File: src/rtl/dat_xfer_sequencer_if.sv
// Signal bundle between the SDHCI host logic, the DAT-line engines and dat_xfer_sequencer.
// Handshake: start is a one-cycle request taken only while busy is low. rd_start/wr_start hold
// until the cycle with sd_clk_en_p set, when the engine takes them. Engine done strobes,
// block_done and xfer_done are single-cycle pulses with no back-pressure.
interface dat_xfer_sequencer_if #(
    parameter int BlockCountWidth = 16,
    parameter int TimeoutWidth    = 24
);
    logic                       sd_clk_en_p;
    logic                       start;
    logic                       is_write;
    logic                       multi_block;
    logic [BlockCountWidth-1:0] block_count;
    logic [TimeoutWidth-1:0]    timeout;
    logic                       stop_at_gap;
    logic                       continue_gap;
    logic                       abort;
    logic                       buf_ready;
    logic                       rd_start;
    logic                       wr_start;
    logic                       rd_data_valid;
    logic                       rd_done;
    logic                       rd_crc_err;
    logic                       rd_end_bit_err;
    logic                       wr_done;
    logic                       wr_crc_err;
    logic                       wr_end_bit_err;
    logic                       dat0;
    logic                       pause_sd_clk;
    logic                       busy;
    logic                       block_gap;
    logic                       block_done;
    logic                       xfer_done;
    logic [BlockCountWidth-1:0] blocks_left;
    logic                       err_timeout;
    logic                       err_crc;
    logic                       err_end_bit;
    logic [3:0]                 state;

    modport slave (
        input  sd_clk_en_p, start, is_write, multi_block, block_count, timeout,
        input  stop_at_gap, continue_gap, abort, buf_ready,
        input  rd_data_valid, rd_done, rd_crc_err, rd_end_bit_err,
        input  wr_done, wr_crc_err, wr_end_bit_err, dat0,
        output rd_start, wr_start, pause_sd_clk, busy, block_gap, block_done,
        output xfer_done, blocks_left, err_timeout, err_crc, err_end_bit, state
    );

    modport master (
        output sd_clk_en_p, start, is_write, multi_block, block_count, timeout,
        output stop_at_gap, continue_gap, abort, buf_ready,
        output rd_data_valid, rd_done, rd_crc_err, rd_end_bit_err,
        output wr_done, wr_crc_err, wr_end_bit_err, dat0,
        input  rd_start, wr_start, pause_sd_clk, busy, block_gap, block_done,
        input  xfer_done, blocks_left, err_timeout, err_crc, err_end_bit, state
    );
endinterface

File: src/rtl/dat_xfer_sequencer.sv
// Block-level sequencer for SD DAT transfers: issues per-block engine starts, counts blocks,
// enforces data/busy timeouts and parks at block gaps when the buffer or host asks it to.
module dat_xfer_sequencer #(
    parameter int BlockCountWidth = 16,
    parameter int TimeoutWidth    = 24
) (
    input logic                 clk,
    input logic                 rst_n,
    dat_xfer_sequencer_if.slave bus
);
    typedef enum logic [3:0] {
        S_IDLE     = 4'd0,
        S_WAIT_BUF = 4'd1,
        S_START    = 4'd2,
        S_RD_WAIT  = 4'd3,
        S_WR_WAIT  = 4'd4,
        S_WR_BUSY  = 4'd5,
        S_GAP      = 4'd6,
        S_GAP_STOP = 4'd7,
        S_ERR      = 4'd8,
        S_DONE     = 4'd9
    } state_t;

    state_t                     state_q;
    state_t                     state_d;
    logic                       is_write_q;
    logic [BlockCountWidth-1:0] blocks_left_q;
    logic [TimeoutWidth-1:0]    tmo_cnt_q;
    logic                       err_timeout_q;
    logic                       err_crc_q;
    logic                       err_end_bit_q;
    logic                       block_done_q;

    logic [BlockCountWidth-1:0] eff_count;
    logic                       accept_start;
    logic                       tmo_hit;
    logic                       rd_err;
    logic                       wr_err;

    logic                       ev_block_ok;
    logic                       ev_timeout;
    logic                       ev_set_crc;
    logic                       ev_set_end_bit;
    logic                       cnt_clear;
    logic                       cnt_inc;

    assign eff_count    = bus.multi_block ? bus.block_count : BlockCountWidth'(1);
    assign accept_start = (state_q == S_IDLE) && bus.start;
    assign tmo_hit      = (bus.timeout != '0) && (tmo_cnt_q == bus.timeout);
    assign rd_err       = bus.rd_crc_err | bus.rd_end_bit_err;
    assign wr_err       = bus.wr_crc_err | bus.wr_end_bit_err;

    always_ff @(posedge clk or negedge rst_n) begin : state_reg
        if (!rst_n) begin
            state_q <= S_IDLE;
        end else begin
            state_q <= state_d;
        end
    end

    // Abort outranks everything; an engine done outranks a timeout seen in the same cycle.
    always_comb begin : next_state
        state_d        = state_q;
        ev_block_ok    = 1'b0;
        ev_timeout     = 1'b0;
        ev_set_crc     = 1'b0;
        ev_set_end_bit = 1'b0;
        cnt_clear      = 1'b0;
        cnt_inc        = 1'b0;
        if (bus.abort && (state_q != S_IDLE)) begin
            state_d = S_IDLE;
        end else begin
            case (state_q)
                S_IDLE: begin
                    if (bus.start) begin
                        cnt_clear = 1'b1;
                        state_d   = (eff_count == '0) ? S_DONE : S_WAIT_BUF;
                    end
                end
                S_WAIT_BUF: begin
                    if (bus.buf_ready) begin
                        state_d = S_START;
                    end
                end
                S_START: begin
                    if (bus.sd_clk_en_p) begin
                        cnt_clear = 1'b1;
                        state_d   = is_write_q ? S_WR_WAIT : S_RD_WAIT;
                    end
                end
                S_RD_WAIT: begin
                    cnt_inc   = bus.sd_clk_en_p;
                    cnt_clear = bus.rd_data_valid;
                    if (bus.rd_done) begin
                        if (rd_err) begin
                            ev_set_crc     = bus.rd_crc_err;
                            ev_set_end_bit = bus.rd_end_bit_err;
                            state_d        = S_ERR;
                        end else begin
                            ev_block_ok = 1'b1;
                            state_d     = S_GAP;
                        end
                    end else if (tmo_hit) begin
                        ev_timeout = 1'b1;
                        state_d    = S_ERR;
                    end
                end
                S_WR_WAIT: begin
                    cnt_inc = bus.sd_clk_en_p;
                    if (bus.wr_done) begin
                        if (wr_err) begin
                            ev_set_crc     = bus.wr_crc_err;
                            ev_set_end_bit = bus.wr_end_bit_err;
                            state_d        = S_ERR;
                        end else begin
                            cnt_clear = 1'b1;
                            state_d   = S_WR_BUSY;
                        end
                    end else if (tmo_hit) begin
                        ev_timeout = 1'b1;
                        state_d    = S_ERR;
                    end
                end
                S_WR_BUSY: begin
                    // The card releases DAT0 when programming finishes; only look on SD clock edges.
                    cnt_inc = bus.sd_clk_en_p;
                    if (bus.sd_clk_en_p && bus.dat0) begin
                        ev_block_ok = 1'b1;
                        state_d     = S_GAP;
                    end else if (tmo_hit) begin
                        ev_timeout = 1'b1;
                        state_d    = S_ERR;
                    end
                end
                S_GAP: begin
                    if (blocks_left_q == '0) begin
                        state_d = S_DONE;
                    end else if (bus.stop_at_gap) begin
                        state_d = S_GAP_STOP;
                    end else begin
                        state_d = S_WAIT_BUF;
                    end
                end
                S_GAP_STOP: begin
                    if (bus.continue_gap) begin
                        state_d = S_WAIT_BUF;
                    end
                end
                S_ERR:   state_d = S_DONE;
                S_DONE:  state_d = S_IDLE;
                default: state_d = S_IDLE;
            endcase
        end
    end

    always_comb begin : outputs
        bus.rd_start     = 1'b0;
        bus.wr_start     = 1'b0;
        bus.pause_sd_clk = 1'b0;
        bus.block_gap    = 1'b0;
        bus.xfer_done    = 1'b0;
        bus.busy         = (state_q != S_IDLE);
        case (state_q)
            S_WAIT_BUF: bus.pause_sd_clk = !bus.buf_ready;
            S_START: begin
                bus.rd_start = !is_write_q;
                bus.wr_start = is_write_q;
            end
            S_GAP_STOP: begin
                bus.block_gap    = 1'b1;
                bus.pause_sd_clk = 1'b1;
            end
            S_DONE:  bus.xfer_done = 1'b1;
            default: ;
        endcase
        bus.block_done  = block_done_q;
        bus.blocks_left = blocks_left_q;
        bus.err_timeout = err_timeout_q;
        bus.err_crc     = err_crc_q;
        bus.err_end_bit = err_end_bit_q;
        bus.state       = state_q;
    end

    always_ff @(posedge clk or negedge rst_n) begin : datapath
        if (!rst_n) begin
            is_write_q    <= 1'b0;
            blocks_left_q <= '0;
            tmo_cnt_q     <= '0;
            err_timeout_q <= 1'b0;
            err_crc_q     <= 1'b0;
            err_end_bit_q <= 1'b0;
            block_done_q  <= 1'b0;
        end else begin
            block_done_q <= ev_block_ok;
            if (accept_start) begin
                is_write_q    <= bus.is_write;
                blocks_left_q <= eff_count;
                err_timeout_q <= 1'b0;
                err_crc_q     <= 1'b0;
                err_end_bit_q <= 1'b0;
            end else if (ev_block_ok) begin
                blocks_left_q <= blocks_left_q - BlockCountWidth'(1);
            end
            if (ev_timeout) begin
                err_timeout_q <= 1'b1;
            end
            if (ev_set_crc) begin
                err_crc_q <= 1'b1;
            end
            if (ev_set_end_bit) begin
                err_end_bit_q <= 1'b1;
            end
            // Saturating so a long-stalled card cannot wrap back under the limit.
            if (cnt_clear) begin
                tmo_cnt_q <= '0;
            end else if (cnt_inc && (tmo_cnt_q != '1)) begin
                tmo_cnt_q <= tmo_cnt_q + TimeoutWidth'(1);
            end
        end
    end
endmodule
File: src/flat_wrapper.sv
// flat-port wrapper written by rule: the top's interface ports become plain ports
module dat_xfer_sequencer_flat 
#(
    parameter int BlockCountWidth = 16,
    parameter int TimeoutWidth    = 24
)
  (clk, rst_n, bus_sd_clk_en_p, bus_start, bus_is_write, bus_multi_block, bus_block_count, bus_timeout, bus_stop_at_gap, bus_continue_gap, bus_abort, bus_buf_ready, bus_rd_data_valid, bus_rd_done, bus_rd_crc_err, bus_rd_end_bit_err, bus_wr_done, bus_wr_crc_err, bus_wr_end_bit_err, bus_dat0, bus_rd_start, bus_wr_start, bus_pause_sd_clk, bus_busy, bus_block_gap, bus_block_done, bus_xfer_done, bus_blocks_left, bus_err_timeout, bus_err_crc, bus_err_end_bit, bus_state);
  dat_xfer_sequencer_if #(.BlockCountWidth(BlockCountWidth), .TimeoutWidth(TimeoutWidth)) bus_i ();
  input logic clk;
  input logic rst_n;
  input wire logic [$bits(bus_i.sd_clk_en_p)-1:0] bus_sd_clk_en_p;
  input wire logic [$bits(bus_i.start)-1:0] bus_start;
  input wire logic [$bits(bus_i.is_write)-1:0] bus_is_write;
  input wire logic [$bits(bus_i.multi_block)-1:0] bus_multi_block;
  input wire logic [$bits(bus_i.block_count)-1:0] bus_block_count;
  input wire logic [$bits(bus_i.timeout)-1:0] bus_timeout;
  input wire logic [$bits(bus_i.stop_at_gap)-1:0] bus_stop_at_gap;
  input wire logic [$bits(bus_i.continue_gap)-1:0] bus_continue_gap;
  input wire logic [$bits(bus_i.abort)-1:0] bus_abort;
  input wire logic [$bits(bus_i.buf_ready)-1:0] bus_buf_ready;
  input wire logic [$bits(bus_i.rd_data_valid)-1:0] bus_rd_data_valid;
  input wire logic [$bits(bus_i.rd_done)-1:0] bus_rd_done;
  input wire logic [$bits(bus_i.rd_crc_err)-1:0] bus_rd_crc_err;
  input wire logic [$bits(bus_i.rd_end_bit_err)-1:0] bus_rd_end_bit_err;
  input wire logic [$bits(bus_i.wr_done)-1:0] bus_wr_done;
  input wire logic [$bits(bus_i.wr_crc_err)-1:0] bus_wr_crc_err;
  input wire logic [$bits(bus_i.wr_end_bit_err)-1:0] bus_wr_end_bit_err;
  input wire logic [$bits(bus_i.dat0)-1:0] bus_dat0;
  output wire logic [$bits(bus_i.rd_start)-1:0] bus_rd_start;
  output wire logic [$bits(bus_i.wr_start)-1:0] bus_wr_start;
  output wire logic [$bits(bus_i.pause_sd_clk)-1:0] bus_pause_sd_clk;
  output wire logic [$bits(bus_i.busy)-1:0] bus_busy;
  output wire logic [$bits(bus_i.block_gap)-1:0] bus_block_gap;
  output wire logic [$bits(bus_i.block_done)-1:0] bus_block_done;
  output wire logic [$bits(bus_i.xfer_done)-1:0] bus_xfer_done;
  output wire logic [$bits(bus_i.blocks_left)-1:0] bus_blocks_left;
  output wire logic [$bits(bus_i.err_timeout)-1:0] bus_err_timeout;
  output wire logic [$bits(bus_i.err_crc)-1:0] bus_err_crc;
  output wire logic [$bits(bus_i.err_end_bit)-1:0] bus_err_end_bit;
  output wire logic [$bits(bus_i.state)-1:0] bus_state;
  assign bus_i.sd_clk_en_p = bus_sd_clk_en_p;
  assign bus_i.start = bus_start;
  assign bus_i.is_write = bus_is_write;
  assign bus_i.multi_block = bus_multi_block;
  assign bus_i.block_count = bus_block_count;
  assign bus_i.timeout = bus_timeout;
  assign bus_i.stop_at_gap = bus_stop_at_gap;
  assign bus_i.continue_gap = bus_continue_gap;
  assign bus_i.abort = bus_abort;
  assign bus_i.buf_ready = bus_buf_ready;
  assign bus_i.rd_data_valid = bus_rd_data_valid;
  assign bus_i.rd_done = bus_rd_done;
  assign bus_i.rd_crc_err = bus_rd_crc_err;
  assign bus_i.rd_end_bit_err = bus_rd_end_bit_err;
  assign bus_i.wr_done = bus_wr_done;
  assign bus_i.wr_crc_err = bus_wr_crc_err;
  assign bus_i.wr_end_bit_err = bus_wr_end_bit_err;
  assign bus_i.dat0 = bus_dat0;
  assign bus_rd_start = bus_i.rd_start;
  assign bus_wr_start = bus_i.wr_start;
  assign bus_pause_sd_clk = bus_i.pause_sd_clk;
  assign bus_busy = bus_i.busy;
  assign bus_block_gap = bus_i.block_gap;
  assign bus_block_done = bus_i.block_done;
  assign bus_xfer_done = bus_i.xfer_done;
  assign bus_blocks_left = bus_i.blocks_left;
  assign bus_err_timeout = bus_i.err_timeout;
  assign bus_err_crc = bus_i.err_crc;
  assign bus_err_end_bit = bus_i.err_end_bit;
  assign bus_state = bus_i.state;
  dat_xfer_sequencer #(.BlockCountWidth(BlockCountWidth), .TimeoutWidth(TimeoutWidth)) u_core (.clk(clk), .rst_n(rst_n), .bus(bus_i));
endmodule
File: config.mk
export PLATFORM = ihp-sg13g2
export DESIGN_NAME = dat_xfer_sequencer_flat
export DESIGN_NICKNAME = d
export VERILOG_FILES = /design/src/rtl/dat_xfer_sequencer_if.sv /design/src/rtl/dat_xfer_sequencer.sv /design/src/flat_wrapper.sv
export SDC_FILE = /design/constraint.sdc
export NUM_CORES = 1
export LEC_CHECK = 0
export BUFFER_PORTS_ARGS = -buffer_cell sg13g2_buf_2
export CORE_MARGIN = 17
export CORE_UTILIZATION = 55
export CTS_CLUSTER_SIZE = 7
export DETAILED_ROUTE_END_ITERATION = 12
export MAX_ROUTING_LAYER = Metal4
export PLACE_DENSITY = 0.82
export SLEW_MARGIN = 25
export SYNTH_ARGS = -nofsm -noshare
export SYNTH_HDL_FRONTEND = slang
export SYNTH_SLANG_ARGS = --single-unit
File: constraint.sdc
create_clock -name clk -period 1.7 [get_ports clk]
set_input_delay 0.085 -clock clk [delete_from_list [all_inputs] [get_ports clk]]
set_output_delay 0.085 -clock clk [all_outputs]
set_load 0.1 [all_outputs]
---- Yosys cells after proc, flatten, opt, wreduce, memory -nomap -nowiden ----
Index checks and enable logic that the tools add are counted.
operators by class
  add/subtract/negate cells ............... 2
  muxes and demuxes ....................... 61
  reduce and logical (&&, ||, !) cells .... 19
  bitwise operators ....................... 2
  eq/ne operators ......................... 15
operators with widths
  kind                                                 number
  2-to-1 mux 4 bit                                     13
  2-to-1 mux 16 bit                                    3
  2-to-1 mux 24 bit                                    2
  one-hot mux 4 bit (9 select lines)                   1
  2-to-1 mux 1 bit                                     34
  logical NOT 16 bit                                   2
  adder 24 x 1 -> 24 bit, second input constant        1
  equality test 24 bit                                 1
  != test 24 bit, second input constant                1
  nonzero test 24 bit                                  1
  equality test 4 x 3 -> 1 bit, second input constant  4
  subtractor 16 x 1 -> 16 bit, second input constant   1
  nonzero test 2 bit                                   5
  != test 3 x 2 -> 1 bit, second input constant        3
  equality test 4 x 2 -> 1 bit, second input constant  2
  equality test 4 bit, second input constant           2
  one-hot mux 1 bit (2 select lines)                   4
  2-to-1 mux 3 bit                                     2
  logical AND 1 bit                                    5
  equality test 4 x 1 -> 1 bit, second input constant  1
  logical NOT 4 bit                                    1
  one-hot mux 1 bit (4 select lines)                   1
  AND reduction 4 bit                                  1
  nonzero test 4 bit                                   1
  5 further kinds                                      7
storage, ports and cells
  flip-flop bits (word level) ............. 49
  output and inout port bits .............. 30
  logic and storage cells ................. 107

---- Longest topological paths before layout ----
  depth after elaboration ................. 7
  mapped depth ............................ 9
  gate-level depth less buffers ........... 6

---- Least setup slack after synthesis ----
Ideal clock, no wire load.
  path kind ............................... reg2out
  start point ............................. register u_core.state_q[1], in the netlist u_core.bus.state[1]
  end point ............................... output port bus_rd_start
  arrival time ............................ 2.043 ns
  cell stages (with the launch flop) ...... 4
  slack ................................... -0.428 ns
  cell sequence ........................... dfrbpq_1 -> buf_1 -> inv_1 -> nor4_1
between the ends
  longest elaborated chain between the ends .. 2
ends and longest elaborated chain
  element                       line                       source
  from (decl)                   dat_xfer_sequencer.sv:24   state_t state_q;
  from (signal assigned)        dat_xfer_sequencer.sv:57   state_q <= state_d;
  equality test 4 x 2 -> 1 bit  dat_xfer_sequencer.sv:163  case (state_q)
  2-to-1 mux 1 bit              dat_xfer_sequencer.sv:163
  to (decl)                     flat_wrapper.sv:29         output wire logic [$bits(bus_i.rd_start)-1:0] bus_rd_start;
No other way between the ends.

---- Worst setup path in the final report ----
  start point ............................. register u_core.state_q[0], in the netlist u_core.bus.state[0]
  end point ............................... register u_core.tmo_cnt_q[19]
between the ends
  longest elaborated chain between the ends .. 6
ends and longest elaborated chain
  element                                                                       line                       source
  equality test 4 x 3 -> 1 bit or equality test 4 x 2 -> 1 bit (tied branches)  dat_xfer_sequencer.sv:73   case (state_q)
  OR reduction 3 bit (no line)                                                  --
  2-to-1 mux 1 bit                                                              dat_xfer_sequencer.sv:73
  2-to-1 mux 1 bit                                                              dat_xfer_sequencer.sv:70   if (bus.abort && (state_q != S_IDLE)) begin
  logical AND 1 bit                                                             dat_xfer_sequencer.sv:216  end else if (cnt_inc && (tmo_cnt_q != '1)) begin
  nonzero test 2 bit (no line)                                                  --
  to (signal assigned)                                                          dat_xfer_sequencer.sv:217  tmo_cnt_q <= tmo_cnt_q + TimeoutWidth'(1);
  to (decl)                                                                     dat_xfer_sequencer.sv:28   logic [TimeoutWidth-1:0] tmo_cnt_q;
Parallel ways exist; a longest one is shown, timed or not.
A chain may end at the register's enable or synchronous reset.

==> impl_metrics.tcl <==
set metrics [dict create \
    hold_viol_final 0 \
    cpMostUsedCell "nor3_1" \
    nWellTaps 0 \
    clockBufferDepth 2 \
    numCtsBuffers 9 \
    clk_latency_ps 240 \
    antenna_found_initial 0 \
    ir_drop_uv 10600 \
    yosysMostFrequentCell "dfrbpq_1" \
    pwr-share-seq_pct 43.8 \
    hold_path.class "primary input to flip-flop" \
    drv_fanout 0 \
    status "finished, final reports clean" \
    maxSlewHeadroom_pct 87.6 \
    drc 0 \
    h-tree-depth 3 \
    crit_path_max_fanout 8 \
    swShare_pct 43.8 \
    clkSinkCount 49 \
    powerDensity_mw_per_mm2 677 \
    synth.top_cell.area_share_pct 39.8 \
    syn_to_final_growth_pct 18.5 \
    power.switching_mw 2.12 \
    synthCells 408 \
    leakage_nw 252 \
    firstDrtPassIters 5 \
    gp_congestion 0.714 \
    overflow 0 \
    start_util_pct 56.7 \
    critPathCaptureType "flip-flop" \
    fmax_ghz 0.635 \
    multi_input_area_mm2 0.00338 \
    internal_power_mw 2.72 \
    design.core.area_mm2 0.0106 \
    viasPerCell 6.45 \
    drt_iter0_markers 342 \
    grt_pass1_vias 3448 \
    antenna_left 0 \
    holdWs_ps 29.9 \
    startpoint_type "flip-flop" \
    cp_slowest_stage_delay_ps 290 \
    yosysTopAreaCell "dfrbpq_1" \
    required_ps 1820 \
    clock_tree.root_cell "buf_4" \
    die_h_um 139 \
    worst_r2r_path_depth 7 \
    rsz0062_at_grt "no" \
    syn_area_mm2 0.00603 \
    wl_mm 13.7 \
    final_layout_size_suffix_gt1_share_pct 21.0 \
    crit_slowest_cell "a21oi_1" \
    tightest_slew_ps 312 \
    vias 3414 \
    ys_seq_area_share_pct 39.8 \
    wl_per_cell_um 25.9 \
    io_pins 88 \
    n_fill_cell 542 \
    critPathKind "flip-flop to flip-flop" \
    grt_pass1_wl_mm 22.2 \
    crit_chain "buf_2 > nand2b_1 > nor3_1 > nand2_1 > a21oi_1 > buf_1 > nor3_1" \
    ys_types 28 \
    synth_area_leaders "dfrbpq_1 40%, xor2_1 7.5%, xnor2_1 6.7%" \
    synthTopCellsByCount "49 x dfrbpq_1, 42 x a21oi_1, 42 x nor2_1, 31 x xor2_1, 29 x nand2_1" \
    cts_tree "built" \
    period_share_pct 92.6 \
    clk_pin_slew_ps 60 \
    final_util_pct 67.2 \
    seqCellArea_mm2 0.00241 \
    finalSetupTns_ps 0 \
    setup_viol 0 \
    postSynthNetCount 466 \
    synth_ff_type "dfrbpq_1" \
    cp.arrival_ps 1690 \
    finalClockSkew_ps 9.58 \
    core.rowCount 27 \
    ys_seq_elements 49 \
    grt_max_degree 9 \
    largest_register_ffs 24 \
    track_usage_pct 13.8 \
    syn_avg_cell_area_um2 14.8 \
    antenna_cells 0 \
    min_period_ps 1570 \
    io_buffers 87 \
    max_cap_violations 0 \
    dieArea_mm2 0.0192 \
    die_w_um 139 \
    dp_hpwl_mm 11.3 \
    power_frac_comb_pct 46.1 \
    yosysWarnings 1 \
    maxSlewViolCount 0 \
    nNetsFinal 582 \
    whs_path_depth 2 \
    clockPowerShare_pct 10.0 \
]
-- worst paths after layout --
check | startpoint | endpoint | slack [ps]
worst max-delay path | u_core.bus.state[0] | u_core.tmo_cnt_q[19] | 130
worst min-delay path | bus_is_write | u_core.is_write_q | 30
worst max register to register | u_core.bus.state[0] | u_core.tmo_cnt_q[19] | 130
worst min register to register | u_core.bus.err_end_bit | u_core.bus.err_end_bit | 290
max in group asynchronous | rst_n | u_core.tmo_cnt_q[6] | 1090
min in group asynchronous | rst_n | u_core.tmo_cnt_q[5] | 80
-- power by group through the flow --
stage / Sequential (mW) / Clock, mW / Combinational (mW)
finish: 2.12 / 0.486 / 2.23
global route: 2.15 / 0.540 / 2.37
CTS: 2.12 / 0.493 / 2.22
detailed placement: 2.14 / 0 / 2.22
global placement: 2.13 / 0 / 2.19
floorplan: 2.89 / 0 / 0.904
-- layout by cell type (no fill, tap or decap) --
cell / count
buf_2: 92
and4_1: 4
nor3_1: 18
a22oi_1: 8
nor2b_1: 8
inv_1: 18
dfrbpq_2: 3
buf_4: 10
nor4_2: 4
xor2_1: 31
o21ai_1: 11
or3_1: 1
and2_1: 9
a21o_1: 3
nand3_1: 14
mux2_1: 3
nor2_1: 41
nor4_1: 18
nor3_2: 1
or2_1: 6
nand4_1: 24
nand3b_1: 3
dfrbpq_1: 46
nand2b_1: 6
and3_1: 5
buf_1: 38
nor2_2: 1
xnor2_1: 28
a21oi_1: 42
a221oi_1: 4
nand2_1: 29
-- stage by stage --
stage	worst slack, ps	area, um2	total power, mW	std cells
4_1_cts	137	7120	4.84	527
2_1_floorplan	16.4	6050	3.79	408
5_1_grt	10.9	7140	5.06	529
3_3_place_gp	224	6950	4.33	511
6_report	126	7140	4.84	529
3_5_place_dp	157	6950	4.36	511
-- cells by family after synthesis --
kind of cell              count (synthesis)  share of synthesized area (%)
muxes                                     3                          0.903
DFF                                      49                           39.8
xor gates and xnor gates                 59                           14.2
buffers and inverters                    37                           4.33
AOI/OAI and AO/OA                        68                           11.0
and+or+nand+nor                         192                           29.7
-- worst max-delay path, delay by kind of cell, from the launching register on --
| family | cells | cell delay [ps] |
|---|---|---|
| compound gates | 1 | 290 |
| buf+inv | 2 | 360 |
| flops | 1 | 240 |
| simple gates | 4 | 560 |
-- metal layers --
layer	vias up	GRT usage, %	wire length, um
Metal4	0	0.0727	685
Metal2	1556	26.8	7260
Metal1	1710	-	-
Metal3	148	14.4	5780
Metal5	-	-	0
-- what timing repair did --
action / 4_1_cts / 5_1_grt
resized for setup: 0 / 1
hold endpoints to repair: 0 / 0
setup buffers: 0 / 2
hold buffers: 0 / 0
endpoints found under the setup margin: 0 / 4
-- final cells by class --
| type | instances | share of cell area, % |
|---|---|---|
| multi-input combinational | 322 | 47.3 |
| sequential | 49 | 33.7 |
| clock buffer | 9 | 1.83 |
| timing repair buffer | 131 | 15.8 |
| clock inverter | 7 | 0.534 |
| inverter | 11 | 0.839 |
No activity file was read; power rests on OpenSTA's default activity.
